--- src/rtl/hack_pkg.sv ---
// Shared types and constants for the Hack CPU control stage: widths,
// instruction field positions, FSM states and the ALU control bundle.
package hack_pkg;
  localparam int DATA_W = 16;
  localparam int ADDR_W = 15;

  localparam int IR_TYPE    = 15;
  localparam int IR_ABIT    = 12;
  localparam int IR_COMP_HI = 11;
  localparam int IR_COMP_LO = 6;
  localparam int IR_DEST_HI = 5;
  localparam int IR_DEST_LO = 3;
  localparam int IR_JMP_HI  = 2;
  localparam int IR_JMP_LO  = 0;

  typedef enum logic [2:0] {
    FETCH  = 3'd0,
    DECODE = 3'd1,
    MEM_RD = 3'd2,
    EXEC   = 3'd3,
    MEM_WR = 3'd4
  } state_e;

  // Field order matches ir[11:6], so a straight cast of the comp field works.
  typedef struct packed {
    logic zx;
    logic nx;
    logic zy;
    logic ny;
    logic f;
    logic no;
  } alu_ctrl_t;
endpackage

--- src/rtl/hack_cpu_ctrl_if.sv ---
// Fetch, data-memory and ALU signals of the Hack control stage.
// master = control stage, slave = memories/ALU side.
interface hack_cpu_ctrl_if;
  import hack_pkg::*;

  logic [ADDR_W-1:0] pc;
  logic              instr_req;
  logic              instr_valid;
  logic [DATA_W-1:0] instr;

  logic [ADDR_W-1:0] addressM;
  logic              readM;
  logic              writeM;
  logic [DATA_W-1:0] outM;
  logic              mem_ack;
  logic [DATA_W-1:0] inM;

  logic [DATA_W-1:0] alu_x;
  logic [DATA_W-1:0] alu_y;
  logic              zx, nx, zy, ny, f, no;
  logic [DATA_W-1:0] alu_out;
  logic              alu_zr;
  logic              alu_ng;

  modport master (
    output pc, instr_req, addressM, readM, writeM, outM,
           alu_x, alu_y, zx, nx, zy, ny, f, no,
    input  instr_valid, instr, mem_ack, inM, alu_out, alu_zr, alu_ng
  );

  modport slave (
    input  pc, instr_req, addressM, readM, writeM, outM,
           alu_x, alu_y, zx, nx, zy, ny, f, no,
    output instr_valid, instr, mem_ack, inM, alu_out, alu_zr, alu_ng
  );
endinterface

--- src/rtl/hack_decode.sv ---
// Combinational instruction decode: type, operand select, ALU controls,
// destinations and jump resolution from the ALU flags.
module hack_decode
  import hack_pkg::*;
(
  input  logic [DATA_W-1:0] ir_i,
  input  logic              alu_zr_i,
  input  logic              alu_ng_i,
  output logic              is_c_o,
  output logic              a_sel_o,
  output alu_ctrl_t         comp_o,
  output logic              dest_a_o,
  output logic              dest_d_o,
  output logic              dest_m_o,
  output logic              jump_o
);
  logic [2:0] dest;
  logic [2:0] jmp;

  assign dest     = ir_i[IR_DEST_HI:IR_DEST_LO];
  assign jmp      = ir_i[IR_JMP_HI:IR_JMP_LO];

  assign is_c_o   = ir_i[IR_TYPE];
  assign a_sel_o  = ir_i[IR_ABIT];
  assign comp_o   = alu_ctrl_t'(ir_i[IR_COMP_HI:IR_COMP_LO]);
  assign dest_a_o = dest[2];
  assign dest_d_o = dest[1];
  assign dest_m_o = dest[0];

  // jmp = {JLT, JEQ, JGT}
  assign jump_o   = (jmp[2] & alu_ng_i) |
                    (jmp[1] & alu_zr_i) |
                    (jmp[0] & ~alu_ng_i & ~alu_zr_i);
endmodule

--- src/rtl/hack_cpu_ctrl.sv ---
// Multicycle Hack CPU control/register stage: fetch handshake, A/D/PC/IR,
// optional M read before EXEC and M write after it.
module hack_cpu_ctrl
  import hack_pkg::*;
(
  input  logic              clk,
  input  logic              rst_n,
  hack_cpu_ctrl_if.master   bus
);
  state_e            state_q;
  logic [ADDR_W-1:0] pc_q;
  logic [DATA_W-1:0] a_q;
  logic [DATA_W-1:0] d_q;
  logic [DATA_W-1:0] ir_q;
  logic [DATA_W-1:0] m_q;
  logic [ADDR_W-1:0] wr_addr_q;
  logic [DATA_W-1:0] wr_data_q;

  logic      is_c, a_sel, dest_a, dest_d, dest_m, jump;
  alu_ctrl_t comp;

  hack_decode u_dec (
    .ir_i     (ir_q),
    .alu_zr_i (bus.alu_zr),
    .alu_ng_i (bus.alu_ng),
    .is_c_o   (is_c),
    .a_sel_o  (a_sel),
    .comp_o   (comp),
    .dest_a_o (dest_a),
    .dest_d_o (dest_d),
    .dest_m_o (dest_m),
    .jump_o   (jump)
  );

  // Right-hand sides read a_q before any EXEC update, so the jump target and
  // write address use the pre-instruction A even when dest_a is set.
  always_ff @(posedge clk or negedge rst_n) begin
    if (!rst_n) begin
      state_q   <= FETCH;
      pc_q      <= '0;
      a_q       <= '0;
      d_q       <= '0;
      ir_q      <= '0;
      m_q       <= '0;
      wr_addr_q <= '0;
      wr_data_q <= '0;
    end else begin
      case (state_q)
        FETCH: begin
          if (bus.instr_valid) begin
            ir_q    <= bus.instr;
            state_q <= DECODE;
          end
        end
        DECODE: begin
          if (!is_c) begin
            a_q     <= ir_q;
            pc_q    <= pc_q + 15'd1;
            state_q <= FETCH;
          end else if (a_sel) begin
            state_q <= MEM_RD;
          end else begin
            state_q <= EXEC;
          end
        end
        MEM_RD: begin
          if (bus.mem_ack) begin
            m_q     <= bus.inM;
            state_q <= EXEC;
          end
        end
        EXEC: begin
          if (dest_d) d_q <= bus.alu_out;
          if (dest_a) a_q <= bus.alu_out;
          pc_q <= jump ? a_q[ADDR_W-1:0] : pc_q + 15'd1;
          if (dest_m) begin
            wr_addr_q <= a_q[ADDR_W-1:0];
            wr_data_q <= bus.alu_out;
            state_q   <= MEM_WR;
          end else begin
            state_q   <= FETCH;
          end
        end
        MEM_WR: begin
          if (bus.mem_ack) state_q <= FETCH;
        end
        default: state_q <= FETCH;
      endcase
    end
  end

  // Handshake strobes decode straight from state so reset drops them at once.
  assign bus.pc        = pc_q;
  assign bus.instr_req = (state_q == FETCH);
  assign bus.readM     = (state_q == MEM_RD);
  assign bus.writeM    = (state_q == MEM_WR);
  assign bus.addressM  = (state_q == MEM_WR) ? wr_addr_q : a_q[ADDR_W-1:0];
  assign bus.outM      = wr_data_q;

  assign bus.alu_x = d_q;
  assign bus.alu_y = a_sel ? m_q : a_q;
  assign bus.zx    = comp.zx;
  assign bus.nx    = comp.nx;
  assign bus.zy    = comp.zy;
  assign bus.ny    = comp.ny;
  assign bus.f     = comp.f;
  assign bus.no    = comp.no;
endmodule

--- src/flat_wrapper.sv ---
// flat-port wrapper written by rule: the top's interface ports become plain ports
module hack_cpu_ctrl_flat import hack_pkg::*;
  (clk, rst_n, bus_pc, bus_instr_req, bus_addressM, bus_readM, bus_writeM, bus_outM, bus_alu_x, bus_alu_y, bus_zx, bus_nx, bus_zy, bus_ny, bus_f, bus_no, bus_instr_valid, bus_instr, bus_mem_ack, bus_inM, bus_alu_out, bus_alu_zr, bus_alu_ng);
  hack_cpu_ctrl_if bus_i ();
  input  logic clk;
  input  logic rst_n;
  output wire logic [$bits(bus_i.pc)-1:0] bus_pc;
  output wire logic [$bits(bus_i.instr_req)-1:0] bus_instr_req;
  output wire logic [$bits(bus_i.addressM)-1:0] bus_addressM;
  output wire logic [$bits(bus_i.readM)-1:0] bus_readM;
  output wire logic [$bits(bus_i.writeM)-1:0] bus_writeM;
  output wire logic [$bits(bus_i.outM)-1:0] bus_outM;
  output wire logic [$bits(bus_i.alu_x)-1:0] bus_alu_x;
  output wire logic [$bits(bus_i.alu_y)-1:0] bus_alu_y;
  output wire logic [$bits(bus_i.zx)-1:0] bus_zx;
  output wire logic [$bits(bus_i.nx)-1:0] bus_nx;
  output wire logic [$bits(bus_i.zy)-1:0] bus_zy;
  output wire logic [$bits(bus_i.ny)-1:0] bus_ny;
  output wire logic [$bits(bus_i.f)-1:0] bus_f;
  output wire logic [$bits(bus_i.no)-1:0] bus_no;
  input wire logic [$bits(bus_i.instr_valid)-1:0] bus_instr_valid;
  input wire logic [$bits(bus_i.instr)-1:0] bus_instr;
  input wire logic [$bits(bus_i.mem_ack)-1:0] bus_mem_ack;
  input wire logic [$bits(bus_i.inM)-1:0] bus_inM;
  input wire logic [$bits(bus_i.alu_out)-1:0] bus_alu_out;
  input wire logic [$bits(bus_i.alu_zr)-1:0] bus_alu_zr;
  input wire logic [$bits(bus_i.alu_ng)-1:0] bus_alu_ng;
  assign bus_pc = bus_i.pc;
  assign bus_instr_req = bus_i.instr_req;
  assign bus_addressM = bus_i.addressM;
  assign bus_readM = bus_i.readM;
  assign bus_writeM = bus_i.writeM;
  assign bus_outM = bus_i.outM;
  assign bus_alu_x = bus_i.alu_x;
  assign bus_alu_y = bus_i.alu_y;
  assign bus_zx = bus_i.zx;
  assign bus_nx = bus_i.nx;
  assign bus_zy = bus_i.zy;
  assign bus_ny = bus_i.ny;
  assign bus_f = bus_i.f;
  assign bus_no = bus_i.no;
  assign bus_i.instr_valid = bus_instr_valid;
  assign bus_i.instr = bus_instr;
  assign bus_i.mem_ack = bus_mem_ack;
  assign bus_i.inM = bus_inM;
  assign bus_i.alu_out = bus_alu_out;
  assign bus_i.alu_zr = bus_alu_zr;
  assign bus_i.alu_ng = bus_alu_ng;
  hack_cpu_ctrl u_core (.clk(clk), .rst_n(rst_n), .bus(bus_i));
endmodule
--- config.mk ---
export PLATFORM = asap7
export DESIGN_NAME = hack_cpu_ctrl_flat
export DESIGN_NICKNAME = d
export VERILOG_FILES = /design/src/rtl/hack_pkg.sv /design/src/rtl/hack_cpu_ctrl_if.sv /design/src/rtl/hack_decode.sv /design/src/rtl/hack_cpu_ctrl.sv /design/src/flat_wrapper.sv
export SDC_FILE = /design/constraint.sdc
export NUM_CORES = 1
export LEC_CHECK = 0
export BUFFER_PORTS_ARGS = -buffer_cell BUFx3_ASAP7_75t_R
export CORE_ASPECT_RATIO = 0.9
export CORE_MARGIN = 1.2
export CORE_UTILIZATION = 50
export CORNER = BC
export DETAILED_ROUTE_END_ITERATION = 7
export GPL_TIMING_DRIVEN = 1
export HOLD_SLACK_MARGIN = 15.0
export PLACE_DENSITY = 0.77
export REMOVE_ABC_BUFFERS = 1
export SLEW_MARGIN = 40
export SYNTH_ARGS = -nofsm -noshare
export SYNTH_HDL_FRONTEND = slang
export SYNTH_HIERARCHICAL = 1
export SYNTH_MINIMUM_KEEP_SIZE = 0
export SYNTH_SLANG_ARGS = --single-unit
export TNS_END_PERCENT = 5
--- constraint.sdc ---
# times in ps, capacitances in fF
create_clock -name clk -period 285 [get_ports clk]
set_input_delay 0 -clock clk [delete_from_list [all_inputs] [get_ports clk]]
set_output_delay 0 -clock clk [all_outputs]
set_load 5 [all_outputs]
# Yosys cells after proc, flatten, opt, wreduce, memory -nomap -nowiden
# Index checks and enable logic that the tools add are counted.
[classes] div=0 reduce_logical=9 n_mul=0 n_addsub=1 muxes=15 n_shift=0 eq_ne=9 bitwise_logic=8 magnitude_cmp=0
[ops] operator="16-bit 2-to-1 mux" count=3
[ops] operator="15-bit 2-to-1 mux" count=3
[ops] operator="16-bit one-hot mux with 2 select lines" count=1
[ops] operator="15-bit one-hot mux with 2 select lines" count=1
[ops] operator="15-bit by 1-bit adder with 15-bit output, second input constant" count=1
[ops] operator="3-bit 2-to-1 mux" count=5
[ops] operator="3-bit one-hot mux with 5 select lines" count=1
[ops] operator="2-bit AND reduction" count=5
[ops] operator="2-bit by 1-bit inequality test with 1-bit output, second input constant" count=4
[ops] operator="3-bit by 2-bit == test with 1-bit output, second input constant" count=2
[ops] operator="3-bit AND reduction" count=2
[ops] operator="1-bit AND" count=4
[ops] operator="3-bit by 1-bit == test with 1-bit output, second input constant" count=1
[ops] operator="3-bit == test, second input constant" count=1
[ops] operator="3-bit zero test" count=1
[ops] operator="2-bit inequality test, second input constant" count=1
[ops] operator="1-bit inverter" count=2
[ops] operator="1-bit bitwise OR" count=2
[ops] operator="2-bit nonzero test" count=1
[ops] operator="1-bit 2-to-1 mux" count=1
[totals] reg_bits=113 out_inout_bits=87 memories=0 latch_bits=0 romBits=0 elab_cells=50 input_bits=54 mem_bits_rw=0

# Longest topological paths before layout
# Gate-level depths: netlist of the first run.
[depth] word_depth=6 depth_mapped=8 ltp_nobuf=7

# Cells and area by module
# Netlist of the first run, hierarchy kept.
[modules_own_cells] module="hack_cpu_ctrl" instances=1 area_per_inst_um2=88.049 cells_each=632 seq_area_each_um2=42.836
[modules_own_cells] module="hack_decode" instances=1 area_per_inst_um2=1.137 cells_each=14 seq_area_each_um2=0.000

# Least setup slack after synthesis of the first run
# Ideal clock, no wire load.
[synth_path] path_type="register to register" start="register u_core.ir_q[2]" end="register u_core.pc_q[10] (netlist: u_core/bus.pc[10])" setup_slack_ps=75.0 stages_incl_launch_ff=9 required_ps=270.2 t_arrival_ps=195.2 path_buffers=1 setup_ps=14.8 cell_sequence="DFFASRHQNx1 -> INVx1 -> AO22x2 -> AO21x2 -> INVx1 -> OR4x1 -> BUFx6f -> NAND3x1 -> AND3x2"
[synth_between] elab_chain_cells=5
[synth_rtl] element="from (decl)" line_no="hack_cpu_ctrl.sv:14" source="logic [DATA_W-1:0] ir_q;"
[synth_rtl] element="from (signal assigned)" line_no="hack_cpu_ctrl.sv:51" source="ir_q <= bus.instr;"
[synth_rtl] element="1-bit AND" line_no="hack_decode.sv:31" source="assign jump_o = (jmp[2] & alu_ng_i) |"
[synth_rtl] element="1-bit bitwise OR" line_no="hack_decode.sv:31"
[synth_rtl] element="1-bit bitwise OR" line_no="hack_decode.sv:32" source="(jmp[1] & alu_zr_i) |"
[synth_rtl] element="net u_core.jump" line_no="hack_cpu_ctrl.sv:19" source="logic is_c, a_sel, dest_a, dest_d, dest_m, jump;"
[synth_rtl] element="15-bit 2-to-1 mux" line_no="hack_cpu_ctrl.sv:75" source="pc_q <= jump ? a_q[ADDR_W-1:0] : pc_q + 15'd1;"
[synth_rtl] element="15-bit one-hot mux with 2 select lines" line_no="hack_cpu_ctrl.sv:48" source="case (state_q)"
[synth_rtl] element="to (signal assigned)" line_no="hack_cpu_ctrl.sv:58" source="pc_q <= pc_q + 15'd1;"
[synth_rtl] element="to (signal assigned)" line_no="hack_cpu_ctrl.sv:75"
[synth_rtl] element="to (decl)" line_no="hack_cpu_ctrl.sv:11" source="logic [ADDR_W-1:0] pc_q;"
# The timed path passes the listed nets, and every way through them passes these cells.
# A chain may end at the register's enable or synchronous reset.

# Final worst setup path of the first run
[layout_path] start="register u_core.state_q[0]" end="output port bus_addressM[0]"
[layout_between] elab_chain_cells=2
[layout_rtl] element="from (decl)" line_no="hack_cpu_ctrl.sv:10" source="state_e state_q;"
[layout_rtl] element="from (signal assigned)" line_no="hack_cpu_ctrl.sv:39" source="state_q <= FETCH;"
[layout_rtl] element="from (signal assigned)" line_no="hack_cpu_ctrl.sv:52" source="state_q <= DECODE;"
[layout_rtl] element="from (signal assigned)" line_no="hack_cpu_ctrl.sv:59" source="state_q <= FETCH;"
[layout_rtl] element="3-bit == test" line_no="hack_cpu_ctrl.sv:97" source="assign bus.addressM = (state_q == MEM_WR) ? wr_addr_q : a_q[ADDR_W-1:0];"
[layout_rtl] element="15-bit 2-to-1 mux" line_no="hack_cpu_ctrl.sv:97"
[layout_rtl] element="to (decl)" line_no="flat_wrapper.sv:9" source="output wire logic [$bits(bus_i.addressM)-1:0] bus_addressM;"
# No other way between the ends.

==> run metrics, run 1 <==
final WL 2670 um; run status finished clean; dpl cell area 106 sq um; fin util 77.6%; Pleak 71.0 nW; CTS tree done; final worst-path cycle share 93.1%; Die Y-Extent 15.1 um; largest net degree at the start of global routing 61; drt drc 0; yosys warns 34; max cap viols 0; clock latency on the worst-skew pair 63 ps; CP top delay family buffers and inverters; fin nets 1,248; Crit Reg-Reg Startpoint u_core/ir_q[1]; Setup CP Type reg2out; end of the critical path bus_addressM[0]; Worst Path Arrival 265 ps; worst reg2reg path depth 7; Tot GR Track Use 11.5%; Final min period 265 ps; PD cells 34,100 nW/um^2; clock buffer depth 2; CP Capture Type output pin; ratio of cells with drive above 1 in the final layout 51.6%; Slew Viols, Final 0; crit-path max cell delay 56 ps; cell mode on critical path BUFx3; cell count after synthesis 644; Netlist Area Pre-Place 89.1 sq um; worst r2r dst u_core/bus.pc[14]; Initial DRT Pass Iterations 4; Top Ports 141; routed length on M3 1430 um; WP data required 285 ps; pre-CTS setup slack 36.4 ps; DRT iter0 DRCs 255; post-route cell area 135 sq um; M2 WL 771 um; worst path bufs/invs 4; critical path fanouts, max 31; Placer Congestion 0.606; synthesis-to-finish area growth 51.2%; DR vias/cell 6.63; die footprint 248 sq um; IO Port Bufs 140; DR WL M4 359 um; Antenna Violating Nets Remaining 0; dpl hpwl 1480 um; worst hold start bus_instr_valid; Crit. path cell count 6; clk sinks 113; crit-path cells INVx2 > OR3x1 > INVx1 > BUFx3 > OA21x2 > BUFx3; CP Launch Point u_core/state_q[0]; Worst-Margin Slew 139 ps; final hold vios 0; Via Count 8,618; Hold Path Class in2reg; normalized max-slew margin 56.7%; syn avg cell area 0.138 sq um; Startpoint Class flop; Setup Skew 5.17 ps; Max VDD drop 0.00940 V; FMAX 3.77 GHz; Diodes inserted 0; Initial Utilization 51.3%; wire per inst 2.05 um; core area 174 sq um; first-pass GRT wire length 3650 um; filler cell count 713; GRT overflow 0; RSZ-0062 raised after global routing no; total CTS buffers 17; CP max-delay cell DFFASRHQNx1; vias in the first global route 7,329; Chip Width 16.5 um; Core Rows 46; clock root buffer master BUFx4; Reg clk slew, reported paths 11 ps; reg2reg setup slack 25 ps; Setup Viol. Count Final 0; fin worst setup slack 19.7 ps; CTS H-tree depth 4
## state kept, by name (all words and copies together), names as in the netlist
| signal | count |
|---|---|
| u_core/bus.pc | 15 |
| u_core/ir_q | 16 |
| u_core/state_q | 3 |
| u_core/m_q | 16 |
| u_core/wr_addr_q | 15 |
| u_core/bus.alu_x | 16 |
| u_core/bus.outM | 16 |
| u_core/a_q | 16 |
## metrics by stage
| stage | cells | hold slack (ps) | setup TNS [ps] | total power, mW |
|---|---|---|---|---|
| after floorplan | 700 | -16.9 | -2399 | 2.95 |
| after global placement | 947 | 8.78 | 0 | 3.53 |
| after detailed placement | 947 | 8.93 | 0 | 3.56 |
| after CTS | 1176 | -19.4 | 0 | 4.46 |
| after global routing | 1299 | 16.5 | 0 | 4.71 |
| final | 1299 | 18.4 | 0 | 4.60 |
## layout make-up
type	count	area, sq um	share of cell area [%]
Multi-Input combinational cell	373	37.2	27.6
Inverter	101	4.46	3.31
Clock inverter	12	0.977	0.725
Tap cell	92	2.68	1.99
Tie cell	113	4.94	3.67
Timing Repair Buffer	475	37.6	27.9
Sequential cell	113	42.8	31.8
Clock buffer	20	4.01	2.98
## worst min-delay path by stage
stage                             end  slack [ps]  cells after the start
CTS                 u_core/state_q[2]         -19                      5
floorplan               u_core/a_q[0]         -17                      0
detailed placement  u_core/state_q[2]           9                      2
global placement    u_core/state_q[2]           9                      2
finish                u_core/ir_q[15]          18                      6
global route         u_core/bus.pc[7]          17                      6
## what timing repair did
item,4_1_cts,5_1_grt
setup buffers,0,7
hold endpoints to repair,147,45
hold buffers,197,114
gates resized for setup,1,0
endpoints found under the setup margin,7,15
## routing by layer
| layer | GRT usage, % | vias up |
|---|---|---|
| M7 | 0 | - |
| M6 | 0 | 0 |
| M5 | 4.24 | 2 |
| M4 | 3.75 | 124 |
| M3 | 23.6 | 853 |
| M2 | 24.6 | 4524 |
| M1 | - | 3115 |
## worst reg2reg max path, stage delays in order (launching register included)
cell and delay [ps]:
DFFASRHQNx1 49, INVx1 11, AO22x2 17, AO21x2 16
INVx1 16, OR4x1 64, OA211x2 57, OR3x2 24
## cells in the final DEF (no fill, tap or decap), types with 2 or more instances in the layout
master         n
TIEHIx1      113
AND3x1         4
INVx1         99
OR2x2          2
BUFx10        16
BUFx3        159
AOI22x1        4
BUFx12         2
NAND2x1       68
OR5x1          5
BUFx6f         3
OR4x1         24
INVx3          8
BUFx2        311
INVx4          3
OR3x2          3
OR3x1          7
DFFASRHQNx1  113
OAI22x1        4
AND4x1         3
OA21x2        70
OR4x2          3
AOI21x1       18
AO32x1         4
AND5x1         7
INVx5          2
OAI21x1        3
AO21x1        54
AND2x2         4
NOR2x1        51
OA211x2       22
## power breakdown
part / leakage [nW] / internal (mW) / switching [mW]
logic: 53.1 / 1.23 / 1.33
registers: 13.4 / 1.05 / 0.289
clock network: 4.52 / 0.417 / 0.285
No activity file was read; power rests on OpenSTA's default activity.
==> inputs of run 2 (changes only) <==
--- a/config.mk
+++ b/config.mk
@@ -8,12 +8,12 @@
 export BUFFER_PORTS_ARGS = -buffer_cell BUFx3_ASAP7_75t_R
 export CORE_ASPECT_RATIO = 0.9
 export CORE_MARGIN = 1.2
-export CORE_UTILIZATION = 50
+export CORE_UTILIZATION = 45
 export CORNER = BC
 export DETAILED_ROUTE_END_ITERATION = 7
 export GPL_TIMING_DRIVEN = 1
 export HOLD_SLACK_MARGIN = 15.0
-export PLACE_DENSITY = 0.77
+export PLACE_DENSITY = 0.71
 export REMOVE_ABC_BUFFERS = 1
 export SLEW_MARGIN = 40
 export SYNTH_ARGS = -nofsm -noshare
==> run metrics, run 2 (synthesized netlist as in run 1, its figures left out) <==
filler cell count 911 (was 713); RSZ-0062 raised after global routing no (unchanged); DP Cell Count 949 (was 947); Via Count 8,206 (was 8,618); worst r2r dst u_core/bus.pc[12] (was u_core/bus.pc[14]); fin worst setup slack 16.3 ps (was 19.7 ps); DR vias/cell 6.36 (was 6.63); Startpoint Class flop (unchanged); DRT iter0 DRCs 219 (was 255); wire per inst 1.90 um (was 2.05 um); run status finished clean (unchanged); most common cell after layout, fill and taps aside BUFx2 (unchanged); FMAX 3.72 GHz (was 3.77 GHz); Core Rows 48 (was 46); Setup Skew 3.38 ps (was 5.17 ps); max cap viols 0 (unchanged); PD cells 34,300 nW/um^2 (was 34,100 nW/um^2); synthesis-to-finish area growth 50.3% (was 51.2%); worst reg2reg path depth 7 (unchanged); clock buffer depth 2 (unchanged); Max VDD drop 0.00814 V (was 0.00940 V); GRT overflow 0 (unchanged); Antenna Violating Nets Remaining 0 (unchanged); drt drc 0 (unchanged); largest net degree at the start of global routing 47 (was 61); Pleak 70.1 nW (was 71.0 nW); IO Port Bufs 140 (unchanged); die footprint 271 sq um (was 248 sq um); clk sinks 113 (unchanged); Hold Path Class in2async (was in2reg); Worst-Margin Slew 147 ps (was 139 ps); Slew Viols, Final 0 (unchanged); fin util 70.1% (was 77.6%); post-route cell area 134 sq um (was 135 sq um); Setup CP Type reg2out (unchanged); ratio of cells with drive above 1 in the final layout 51.0% (was 51.6%); Top Ports 141 (unchanged); clock latency on the worst-skew pair 62 ps (was 63 ps); commonest non-fill, non-tap cells in the layout BUFx2 (310), BUFx3 (151), DFFASRHQNx1 (113), TIEHIx1 (113), INVx1 (100) (was BUFx2 (311), BUFx3 (159), DFFASRHQNx1 (113), TIEHIx1 (113), INVx1 (99)); Placer Congestion 0.556 (was 0.606); Tot GR Track Use 9.99% (was 11.5%); CP Capture Type output pin (unchanged); CP Launch Point u_core/state_q[1] (was u_core/state_q[0]); final hold vios 0 (unchanged); Initial Utilization 46.6% (was 51.3%); Chip Width 17.2 um (was 16.5 um); total CTS buffers 17 (unchanged); vias in the first global route 7,068 (was 7,329); Final min period 269 ps (was 265 ps); core area 191 sq um (was 174 sq um); sequential cell area 42.8 sq um (unchanged); dpl hpwl 1440 um (was 1480 um); dpl cell area 106 sq um (about the same); clock root buffer master BUFx4 (unchanged); WP data required 285 ps (about the same); reg2reg setup slack 34 ps (was 25 ps); Die Y-Extent 15.7 um (was 15.1 um); final worst-path cycle share 94.3% (was 93.1%); Multi-input gate area 37.2 sq um (unchanged); Reg clk slew, reported paths 10 ps (was 11 ps); Setup Viol. Count Final 0 (unchanged); pre-CTS setup slack 40.5 ps (was 36.4 ps); Layout Cells excl Fill 1,290 (was 1,299); Diodes inserted 0 (unchanged); Crit Reg-Reg Startpoint u_core/ir_q[2] (was u_core/ir_q[1]); first-pass GRT wire length 3490 um (was 3650 um); fin nets 1,236 (was 1,248); CTS H-tree depth 4 (unchanged); critical path fanouts, max 31 (unchanged); Initial DRT Pass Iterations 4 (unchanged); CTS tree done (unchanged); Worst Path Arrival 269 ps (was 265 ps); final WL 2450 um (was 2670 um); normalized max-slew margin 54.2% (was 56.7%)
## run 2: cell count changes in the layout (fill, tap and decap cells not counted), sizes merged
cell / change
INV: -6
BUF: -7
## run 2: stage by stage
step                      hold WS (ps)  total power, mW  TNS [ps]
after floorplan                  -16.9             2.95     -2399
after global placement            8.03             3.54         0
after detailed placement          8.20             3.55         0
after CTS                        -19.7             4.53         0
after global routing              15.1             4.73         0
final                             13.4             4.59         0
## run 2: power breakdown
group	total, mW	switching, mW	internal [mW]
Clock	0.779	0.266	0.513
Combinational	2.49	1.30	1.20
Sequential	1.32	0.275	1.05
Total	4.59	1.84	2.76
## run 2: worst max-delay path by stage
stage	end	slack [ps]	cells past startpoint
finish	bus_addressM[6]	16	6
global placement	u_core/bus.pc[14]	42	7
floorplan	u_core/bus.outM[0]	-73	4
CTS	bus_addressM[6]	19	6
detailed placement	u_core/bus.pc[14]	40	7
global route	bus_addressM[0]	6	7
## run 2: final cells by class
cell class / count / area share, %
Sequential cell: 113 / 32.0
Inverter: 101 / 3.32
Timing Repair Buffer: 463 / 27.0
Tie cell: 113 / 3.69
Multi-Input combinational cell: 373 / 27.8
Tap cell: 96 / 2.09
Clock buffer: 25 / 3.82
Clock inverter: 6 / 0.338
## run 2: timing repair
item / in CTS / in global routing
hold buffers: 197 / 113
gates resized for setup: 0 / 0
hold endpoints to repair: 199 / 45
setup buffers: 0 / 0
## run 2: worst max-delay path, cell delays in order, from the launching register on
cell	delay, ps
DFFASRHQNx1	64
INVx3	18
OR3x1	27
INVx1	8
BUFx3	38
OA21x2	26
BUFx3	17
## run 2: layer usage
layer | share of wire [%] | track usage (%) | vias to the layer above | wire [um]
M7 | 0 | 0 | - | 0
M6 | 0 | 0 | 0 | 0
M5 | 4.6 | 3.78 | 0 | 113
M4 | 10 | 3.19 | 118 | 250
M3 | 52 | 19.9 | 593 | 1260
M2 | 34 | 22.0 | 4405 | 823
M1 | - | - | 3090 | -
